$ cat config.mk
export PLATFORM = ihp-sg13g2
export DESIGN_NAME = alu_div_seq
export DESIGN_NICKNAME = d
export VERILOG_FILES = /design/src/rtl/alu_div_seq.sv
export SDC_FILE = /design/constraint.sdc
export NUM_CORES = 1
export LEC_CHECK = 0
export BUFFER_PORTS_ARGS = -buffer_cell sg13g2_buf_2
export CAP_MARGIN = 20
export CORE_MARGIN = 20
export CORE_UTILIZATION = 40
export CTS_BUF_LIST = sg13g2_buf_4 sg13g2_buf_8 sg13g2_buf_16
export CTS_CLUSTER_DIAMETER = 100
export DETAILED_ROUTE_END_ITERATION = 7
export PLACE_DENSITY_LB_ADDON = 0.12
export SETUP_SLACK_MARGIN = 0.05
export SLEW_MARGIN = 20
export SYNTH_ARGS = -nofsm -noshare
export SYNTH_HDL_FRONTEND = slang
export SYNTH_SLANG_ARGS = --single-unit
$ cat constraint.sdc
create_clock -name CLK -period 2.2 [get_ports CLK]
set_input_delay 0 -clock CLK [delete_from_list [all_inputs] [get_ports CLK]]
set_output_delay 0 -clock CLK [all_outputs]
set_load 0.01 [all_outputs]
$ cat src/rtl/alu_div_seq.sv
// Sequential unsigned divider: one subtract per clock, START/BUSY/DONE handshake.
// Define ALU_DIV_REM_EN to drive REM; otherwise REM is tied to zero.
module alu_div_seq #(
  parameter int WIDTH = 8
) (
  input  logic             CLK,
  input  logic             CLR_N,
  input  logic             START,
  input  logic [WIDTH-1:0] A,
  input  logic [WIDTH-1:0] B,
  output logic             BUSY,
  output logic             DONE,
  output logic [WIDTH-1:0] QUO,
  output logic [WIDTH-1:0] REM,
  output logic             DZ
);

  typedef enum logic [1:0] {
    S_IDLE = 2'd0,
    S_SUB  = 2'd1,
    S_DONE = 2'd2
  } state_t;

  state_t           state;
  logic [WIDTH-1:0] a_r;
  logic [WIDTH-1:0] b_r;
  logic [WIDTH-1:0] cnt;
  logic [WIDTH-1:0] quo_r;
  logic             dz_r;
  logic             busy_r;
  logic             done_r;
`ifdef ALU_DIV_REM_EN
  logic [WIDTH-1:0] rem_r;
`endif

  always_ff @(posedge CLK or negedge CLR_N) begin
    if (!CLR_N) begin
      state  <= S_IDLE;
      a_r    <= '0;
      b_r    <= '0;
      cnt    <= '0;
      quo_r  <= '0;
      dz_r   <= 1'b0;
      busy_r <= 1'b0;
      done_r <= 1'b0;
`ifdef ALU_DIV_REM_EN
      rem_r  <= '0;
`endif
    end else begin
      case (state)
        S_IDLE: begin
          done_r <= 1'b0;
          if (START) begin
            a_r    <= A;
            b_r    <= B;
            cnt    <= '0;
            busy_r <= 1'b1;
            if (B == '0) begin
              // Divide by zero finishes immediately with saturated quotient.
              state  <= S_DONE;
              done_r <= 1'b1;
              quo_r  <= '1;
              dz_r   <= 1'b1;
`ifdef ALU_DIV_REM_EN
              rem_r  <= A;
`endif
            end else begin
              state <= S_SUB;
            end
          end
        end
        S_SUB: begin
          // Compare before subtracting so a_r never underflows.
          if (a_r >= b_r) begin
            a_r <= a_r - b_r;
            cnt <= cnt + WIDTH'(1);
          end else begin
            state  <= S_DONE;
            done_r <= 1'b1;
            quo_r  <= cnt;
            dz_r   <= 1'b0;
`ifdef ALU_DIV_REM_EN
            rem_r  <= a_r;
`endif
          end
        end
        S_DONE: begin
          state  <= S_IDLE;
          done_r <= 1'b0;
          busy_r <= 1'b0;
        end
        default: begin
          state  <= S_IDLE;
          done_r <= 1'b0;
          busy_r <= 1'b0;
        end
      endcase
    end
  end

  assign BUSY = busy_r;
  assign DONE = done_r;
  assign QUO  = quo_r;
  assign DZ   = dz_r;
`ifdef ALU_DIV_REM_EN
  assign REM  = rem_r;
`else
  assign REM  = '0;
`endif

endmodule

==> impl_metrics.env, run 1 <==
export IMPL_outcome="completed"
export IMPL_antenna_found_initial=0
export IMPL_hold_viol=0
export IMPL_grt_pass1_wl_microns=11700
export IMPL_synthCells=249
export IMPL_io_buffer_count=29
export IMPL_grtUsageTotal_pct=5.52
export IMPL_hold_depth=4
export IMPL_crit_buf_inv=1
export IMPL_power_density_nw_per_um2=657
export IMPL_synth_ff_type="dfrbpq_1"
export IMPL_die_y_microns=137
export IMPL_fp_dieArea_sq_um=18800
export IMPL_fmax_mhz=522
export IMPL_rows=24
export IMPL_required_ps=2300
export IMPL_vdd_drop_max_uv=4430
export IMPL_fin_crit_sh_pct=87.2
export IMPL_worstSetupStartpointType="flip-flop"
export IMPL_min_from="A[0]"
export IMPL_first_global_vias=1899
export IMPL_max_cap_viol_count=0
export IMPL_routabilityCongestion=0.503
export IMPL_cp_max_fo=8
export IMPL_synth_area_top_cells="dfrbpq_1 (48%), o21ai_1 (7.7%), inv_1 (4.5%), a21oi_1 (4.3%), a22oi_1 (3.4%)"
export IMPL_antenna_cells=0
export IMPL_timing_slew_headroom_pct=83.0
export IMPL_dp_cells=285
export IMPL_yosys_area_top_type="dfrbpq_1"
export IMPL_synth_most_common_cell="dfrbpq_1"
export IMPL_htreeDepth=3
export IMPL_clock_path_buffers=2
export IMPL_viasPerCell=5.91
export IMPL_grt_max_degree=9
export IMPL_ys_ff_latch=37
export IMPL_cts_resized_gates=0
export IMPL_end_kind="flip-flop"
export IMPL_syn_area_sq_um=3780
export IMPL_yosys_top_cells_count="dfrbpq_1 (37), o21ai_1 (32), inv_1 (31)"
export IMPL_clock_latency_ps=230
export IMPL_whs_endpoint="a_r[0]"
export IMPL_r2r_slack_ps=280
export IMPL_worstPathArrival_ps=2020
export IMPL_vias=1839
export IMPL_tightest_slew_ps=427
export IMPL_max_stage_delay_ps=330
export IMPL_r2r_end="a_r[1]"
export IMPL_drtIter0Drc=137
export IMPL_cts_buffers_inserted=9
export IMPL_fin_crit_ps=1920
export IMPL_grt_overflow_total=0
export IMPL_rsz0062_at_grt="false"
export IMPL_worst_hold_path_type="primary input to flip-flop"
export IMPL_path_clk_slew_ps=40
export IMPL_synth_top_cell_area_share_pct=48.0
export IMPL_core_area_sq_um=8800
export IMPL_cp_top_family="compound AO/OA/AOI/OAI gates"
export IMPL_cp_slowest_cell="o21ai_1"
export IMPL_avgSynthCellArea_sq_um=15.2
export IMPL_ys_warn_count=1
export IMPL_drive_above_1_share_pct=15.4
export IMPL_yosysUniqueCellTypes=31
export IMPL_post_cts_setup_buffer_count=0
export IMPL_drv_fanout=0
export IMPL_worst_setup_path_type="flip-flop to flip-flop"
export IMPL_skew_ps=3.53
export IMPL_setup_violations=0
export IMPL_path_cells="nor2b_2, a221oi_1, a21o_1, o21ai_1, a21oi_1, o21ai_1, buf_1, or3_2, nand3_1"
export IMPL_firstDrtPassIters=4
export IMPL_area_delta_synth_final_pct=17.6
export IMPL_setup_tns_ps=0
export IMPL_antenna_left=0
export IMPL_dieWidth_microns=137
export IMPL_stdcell_count=311
export IMPL_clock_sinks=37
export IMPL_r2r_cells=9
export IMPL_nets=329
export IMPL_drc_errors=0
export IMPL_leakagePower_nw=292
export IMPL_postCtsHoldBufs=14
export IMPL_cp_common_cell="o21ai_1"
export IMPL_yosysSeqAreaShare_pct=48.0
export IMPL_r2r_start="b_r[0]"
export IMPL_routedWlPerCell_microns=22.8
export IMPL_nFillCells=531
export IMPL_cts_root_buf="buf_4"
export IMPL_dp_hpwl_microns=5440
export IMPL_wirelength_microns=7090
export IMPL_io_pins=38
export IMPL_finalMaxSlewViolations=0
export IMPL_cts_tree="done"
export IMPL_start_util_pct=42.9
export IMPL_taps=0
worst min-delay path, stage by stage:
cell,delay (ps)
buf_2,60
nand2_1,30
o21ai_1,40
a21o_1,80
worst max-delay path by stage:
stage	from	end	slack [ps]	depth (start not counted)
after floorplan	b_r[0]	cnt[1]	780	10
after global placement	a_r[0]	a_r[2]	400	9
after detailed placement	a_r[0]	a_r[3]	290	9
after CTS	b_r[0]	a_r[3]	280	9
after global routing	b_r[0]	a_r[1]	80	9
final	b_r[0]	a_r[1]	280	9
layer usage:
layer,GRT usage [%],wire length (microns),vias to the layer above
Metal1,-,-,995
Metal2,13.5,3640,826
Metal3,9.07,3390,18
Metal4,0,58,0
Metal5,0,0,-
per-stage QoR:
| step | cell area, sq um | worst slack (ps) | power, mW | util, % | hold WS, ps |
|---|---|---|---|---|---|
| after floorplan | 3830 | 782 | 2.30 | - | 95.6 |
| after CTS | 4440 | 279 | 2.93 | 50.5 | 0.300 |
| after detailed placement | 4070 | 286 | 2.60 | 46.2 | 171 |
| after global routing | 4440 | 75.2 | 3.13 | 50.5 | 8.19 |
| after global placement | 4070 | 395 | 2.59 | 46.2 | 166 |
| final | 4440 | 283 | 2.92 | 50.5 | 15.6 |
power breakdown:
part           switching (mW)  total [mW]  internal (mW)
Combinational           0.664        1.17          0.502
Sequential              0.146        1.44           1.29
Clock                   0.159       0.313          0.154
layout make-up:
class | count | area (sq um) | share of cell area, %
repair buffers | 58 | 601 | 13.5
multi-input cells | 165 | 1650 | 37.3
flip-flops and latches | 37 | 1810 | 40.8
inverters | 31 | 169 | 3.80
tie cells | 8 | 58.1 | 1.31
clock buffers | 9 | 131 | 2.94
clock inverters | 3 | 16.3 | 0.368
placed cells by master (no fill, tap or decap):
cell type,instances
dfrbpq_1,37
inv_1,34
o21ai_1,32
buf_2,29
a21oi_1,18
nand2_1,16
nor2_1,16
buf_1,15
dlygate4sd3_1,14
a22oi_1,12
nor3_1,9
buf_4,9
tielo,8
a21o_1,7
nand3_1,7
nor2b_1,6
or3_2,6
nand2b_1,5
a221oi_1,5
xnor2_1,5
nor4_1,4
mux2_1,4
and2_1,2
xor2_1,2
or2_1,2
nor2b_2,1
and3_1,1
nand2b_2,1
nor3_2,1
nand2_2,1
nand3b_1,1
nand4_1,1
registers in the layout, indices dropped and copies added (netlist names):
name,flops
cnt,8
b_r,8
BUSY,1
DZ,1
DONE,1
a_r,8
state,2
QUO,8
logic make-up after synthesis:
family	count (synthesis)	synth area share, %
simple gates	80	19.5
compound gates	74	19.7
buf+inv	46	7.98
flops	37	48.0
xor+xnor	7	2.69
mux	4	1.92
other cells	1	0.192
No activity file was read; power rests on OpenSTA's default activity.
==> run 2: changes to the inputs <==
==> constraint.sdc (replaced) <==
create_clock -name CLK -period 1.6 [get_ports CLK]
set_input_delay 0 -clock CLK [delete_from_list [all_inputs] [get_ports CLK]]
set_output_delay 0 -clock CLK [all_outputs]
set_load 0.01 [all_outputs]
==> impl_metrics.env, run 2 (same netlist as run 1, synthesis figures left out) <==
export IMPL_antenna_cells=0
export IMPL_tightest_slew_ps=453
export IMPL_timing_slew_headroom_pct=81.9
export IMPL_max_cap_viol_count=0
export IMPL_cts_root_buf="buf_4"
export IMPL_io_buffer_count=29
export IMPL_end_kind="flip-flop"
export IMPL_dp_hpwl_microns=5560
export IMPL_clock_latency_ps=230
export IMPL_grtUsageTotal_pct=5.51
export IMPL_grt_overflow_total=0
export IMPL_clock_path_buffers=2
export IMPL_drc_errors=0
export IMPL_firstDrtPassIters=4
export IMPL_start_util_pct=42.9
export IMPL_nets=344
export IMPL_outcome="completed"
export IMPL_wirelength_microns=7210
export IMPL_crit_buf_inv=2
export IMPL_routabilityCongestion=0.506
export IMPL_cp_top_family="compound AO/OA/AOI/OAI gates"
export IMPL_cp_max_fo=8
export IMPL_max_stage_delay_ps=200
export IMPL_drv_fanout=0
export IMPL_taps=0
export IMPL_rows=24
export IMPL_fp_dieArea_sq_um=18800
export IMPL_first_global_vias=1963
export IMPL_cts_buffers_inserted=9
export IMPL_path_cells="nor2b_2, a221oi_1, a21o_1, o21ai_1, a21oi_2, o21ai_1, buf_2, buf_4, nor3_1, a21o_1"
export IMPL_fin_crit_ps=1520
export IMPL_finalMaxSlewViolations=0
export IMPL_worstSetupStartpointType="flip-flop"
export IMPL_worst_setup_path_type="flip-flop to flip-flop"
export IMPL_vdd_drop_max_uv=11100
export IMPL_viasPerCell=5.81
export IMPL_skew_ps=4.49
export IMPL_setup_violations=0
export IMPL_final_common_cell="buf_2"
export IMPL_htreeDepth=3
export IMPL_cp_slowest_cell="dfrbpq_2"
export IMPL_fmax_mhz=658
export IMPL_path_clk_slew_ps=40
export IMPL_setup_tns_ps=0
export IMPL_die_y_microns=137
export IMPL_routedWlPerCell_microns=22.1
export IMPL_power_density_nw_per_um2=914
export IMPL_cts_tree="done"
export IMPL_worst_hold_path_type="primary input to flip-flop"
export IMPL_drtIter0Drc=111
export IMPL_post_route_util_pct=52.5
export IMPL_dieWidth_microns=137
export IMPL_clock_sinks=37
export IMPL_grt_max_degree=9
export IMPL_antenna_found_initial=0
export IMPL_rsz0062_at_grt="true"
export IMPL_drive_above_1_share_pct=20.2
export IMPL_total_power_mw=4.22
export IMPL_leakagePower_nw=284
export IMPL_grt_pass1_wl_microns=11700
export IMPL_worstPathArrival_ps=1630
export IMPL_layout_common_cells="buf_2 (34), dfrbpq_1 (33), o21ai_1 (32)"
export IMPL_hold_viol=0
export IMPL_core_area_sq_um=8800
export IMPL_antenna_left=0
export IMPL_fin_crit_sh_pct=95.0
export IMPL_io_pins=38
export IMPL_vias=1895
export IMPL_required_ps=1710
export IMPL_area_delta_synth_final_pct=22.3
==> run 2: changes by cell type in the layout (fill, tap and decap cells not counted) <==
cell	change
buf_2	+5
a21oi_1	-3
buf_1	+8
buf_8	+1
nor3_2	+1
inv_1	-3
nor3_1	-1
inv_2	+3
dfrbpq_2	+4
a21oi_2	+3
buf_4	+1
dfrbpq_1	-4
==> run 2: worst paths after layout <==
| check | start | to | slack (ps) | cells past startpoint |
|---|---|---|---|---|
| max reg2reg | b_r[0] | cnt[1] | 80 | 10 |
| max | b_r[0] | cnt[1] | 80 | 10 |
| min in group asynchronous | CLR_N | state[1] | 340 | 2 |
| min | A[0] | a_r[0] | 30 | 4 |
| min reg2reg | DZ | DZ | 290 | 2 |
| max in group asynchronous | CLR_N | QUO[6] | 740 | 4 |
==> run 2: worst min-delay path, cell delays in order <==
cell,delay [ps]
buf_2,60
nand2_1,40
o21ai_1,40
a21o_1,80
==> run 2: timing repair <==
| item | in CTS | in global routing |
|---|---|---|
| setup buffers | 3 | 5 |
| endpoints found under the hold margin | 14 | 0 |
| hold buffers | 14 | 0 |
| resized for setup | 1 | 15 |
| endpoints found under the setup margin | 7 | 26 |
| pin swaps | 2 | 15 |
==> run 2: report_power, final <==
part / internal, mW / total (mW) / switching (mW)
combinational: 0.826 / 1.82 / 0.998
clock: 0.211 / 0.423 / 0.211
sequential: 1.79 / 1.98 / 0.188
total: 2.82 / 4.22 / 1.40
==> run 2: stage by stage <==
step,std cells,instance area [sq um],setup WS [ps],hold WS (ps)
final,326,4620,80.6,26.2
after global routing,326,4620,-33.3,37.3
after floorplan,256,3830,182,95.6
after CTS,321,4530,57.4,14.6
after global placement,292,4130,73.9,167
after detailed placement,292,4130,39.5,170
==> run 2: layout make-up <==
cell class | instances | area (sq um)
clock buffer | 9 | 131
clock inverter | 3 | 16.3
fill | 513 | 4180
inverter | 31 | 174
multi-input combinational | 165 | 1680
sequential | 37 | 1820
tie | 8 | 58.1
timing repair buffer | 73 | 742
==> run 2: layer usage <==
layer   up-vias  global-route usage, %  wire length (microns)
Metal5        -                      0                      0
Metal4        0                      0                    136
Metal3       23                   9.42                   3420
Metal2      846                   13.0                   3650
Metal1     1026                      -                      -
==> run 3: changes to the inputs <==
--- a/config.mk
+++ b/config.mk
@@ -12,7 +12,7 @@
 export CTS_BUF_LIST = sg13g2_buf_4 sg13g2_buf_8 sg13g2_buf_16
 export CTS_CLUSTER_DIAMETER = 100
 export DETAILED_ROUTE_END_ITERATION = 7
-export PLACE_DENSITY_LB_ADDON = 0.12
+export PLACE_DENSITY = 0.7
 export SETUP_SLACK_MARGIN = 0.05
 export SLEW_MARGIN = 20
 export SYNTH_ARGS = -nofsm -noshare
==> impl_metrics.env, run 3 (same netlist as run 1, synthesis figures left out) <==
export IMPL_outcome="completed"
export IMPL_worstSetupStartpointType="flip-flop"
export IMPL_max_cap_viol_count=0
export IMPL_antenna_found_initial=0
export IMPL_pwr_share_clk_pct=9.7
export IMPL_drv_fanout=0
export IMPL_io_buffer_count=29
export IMPL_fin_crit_sh_pct=97.1
export IMPL_final_common_cell="dfrbpq_1"
export IMPL_tightest_slew_ps=456
export IMPL_dp_hpwl_microns=5740
export IMPL_viasPerCell=5.86
export IMPL_leakagePower_nw=281
export IMPL_grt_overflow_total=0
export IMPL_routabilityCongestion=0.507
export IMPL_worst_hold_path_type="primary input to flip-flop"
export IMPL_dieWidth_microns=137
export IMPL_vdd_drop_max_uv=9580
export IMPL_taps=0
export IMPL_wirelength_microns=7630
export IMPL_layout_setup_ws_ps=46.1
export IMPL_area_delta_synth_final_pct=25.0
export IMPL_min_from="A[0]"
export IMPL_nFillCells=495
export IMPL_clock_sinks=37
export IMPL_vias=1953
export IMPL_r2r_cells=10
export IMPL_wl_metal2_microns=4100
export IMPL_core_area_sq_um=8800
export IMPL_worst_setup_path_type="flip-flop to flip-flop"
export IMPL_clock_path_buffers=2
export IMPL_r2r_start="b_r[0]"
export IMPL_total_power_mw=4.39
export IMPL_routedWlPerCell_microns=22.9
export IMPL_timing_slew_headroom_pct=81.8
export IMPL_fin_crit_ps=1550
export IMPL_path_clk_slew_ps=40
export IMPL_p_sw_mw=1.48
export IMPL_cts_buffers_inserted=9
export IMPL_end_kind="flip-flop"
export IMPL_start_util_pct=42.9
export IMPL_dp_slack_ps=-26.9
export IMPL_layout_common_cells="dfrbpq_1 (35), o21ai_1 (32), buf_2 (32)"
export IMPL_gr_usage_metal3_pct=8.55
export IMPL_firstDrtPassIters=4
export IMPL_nets=351
export IMPL_die_y_microns=137
export IMPL_grtUsageTotal_pct=5.67
export IMPL_setup_violations=0
export IMPL_cts_root_buf="buf_4"
export IMPL_r2r_end="QUO[7]"
export IMPL_r2r_slack_ps=50
export IMPL_htreeDepth=3
export IMPL_whs_endpoint="a_r[0]"
export IMPL_power_density_nw_per_um2=930
export IMPL_worstPathArrival_ps=1650
export IMPL_power_frac_comb_pct=45.2
export IMPL_antenna_left=0
export IMPL_routed_wl_metal3_microns=3280
export IMPL_use_metal4_pct=0
export IMPL_grt_util_metal2_pct=14.9
export IMPL_drtIter0Drc=120
export IMPL_rsz0062_at_grt="true"
export IMPL_cp_max_fo=8
export IMPL_rows=24
export IMPL_required_ps=1690
export IMPL_drive_above_1_share_pct=20.4
export IMPL_metal4WireLength_microns=257
export IMPL_first_global_vias=1973
export IMPL_hold_depth=4
export IMPL_grt_pass1_wl_microns=12100
export IMPL_io_pins=38
export IMPL_seq_power_share_pct=45.1
export IMPL_fp_dieArea_sq_um=18800
export IMPL_top_usage_layer="Metal2"
export IMPL_clock_latency_ps=230
export IMPL_p_sw_share_pct=33.6
export IMPL_antenna_cells=0
export IMPL_grt_max_degree=9
export IMPL_finalMaxSlewViolations=0
export IMPL_drc_errors=0
export IMPL_hold_viol=0
export IMPL_internal_power_mw=2.92
export IMPL_cts_tree="done"
export IMPL_skew_ps=5.89
export IMPL_fmax_mhz=644
-- run 3: cell count changes in the layout (fill, tap and decap cells not counted), moves of 2 or more --
cell      delta
buf_1        +6
buf_2        -2
buf_8        +2
dfrbpq_1     +2
dfrbpq_2     -2
-- run 3: power by group through the flow --
| stage | logic, mW | registers (mW) | clock network [mW] |
|---|---|---|---|
| 6_report | 1.99 | 1.98 | 0.425 |
| 5_1_grt | 2.20 | 2.01 | 0.469 |
| 4_1_cts | 1.82 | 1.98 | 0.436 |
| 3_5_place_dp | 1.68 | 1.99 | 0 |
| 3_3_place_gp | 1.64 | 1.98 | 0 |
| 2_1_floorplan | 1.20 | 1.96 | 0 |
-- run 3: repair_timing --
item / in CTS / in global routing
setup buffers: 8 / 9
hold buffers: 14 / 0
cloned: 0 / 0
endpoints found under the setup margin: 10 / 25
resized for setup: 9 / 11
hold endpoints to repair: 17 / 0
pin swaps: 6 / 19
-- run 3: worst max path at each step --
stage,cells past startpoint,slack (ps),end,from
finish,10,50,QUO[7],b_r[0]
global placement,10,90,DONE,b_r[0]
floorplan,10,180,cnt[1],b_r[0]
CTS,9,50,cnt[7],a_r[1]
detailed placement,10,-30,DONE,b_r[0]
global route,10,-70,QUO[7],b_r[0]
-- run 3: layer usage --
layer   vias up  share of wire [%]
Metal4        0                3.4
Metal2      857                 54
Metal3       53                 43
Metal5        -                  0
Metal1     1043                  -
-- run 3: stage by stage --
stage               TNS (ps)  std cells  util [%]  instance area, sq um  hold slack [ps]
global placement           0        291      47.0                  4130              166
global route            -813        333      53.7                  4720             49.6
CTS                        0        325      52.2                  4590             21.4
detailed placement     -52.4        291      47.0                  4130              171
finish                     0        333      53.7                  4720             49.0
floorplan                  0        256         -                  3830             95.6
-- run 3: area by class of cell --
class                      instances  area (sq um)  area share, %
sequential                        37          1820           38.5
multi-input combinational        165          1700           35.9
timing repair buffer              80           829           17.6
inverter                          31           174           3.69
clock buffer                       9           131           2.77
tie                                8          58.1           1.23
clock inverter                     3          16.3          0.346
-- run 3: worst max-delay path, cell delays in order, from the launching register on --
cell and delay (ps):
dfrbpq_2 200, nor2b_2 140, a221oi_1 120, a21o_1 150, o21ai_1 190, a21oi_2 110, o21ai_1 170, buf_1 120
nand2_2 50, buf_4 100, a22oi_1 80
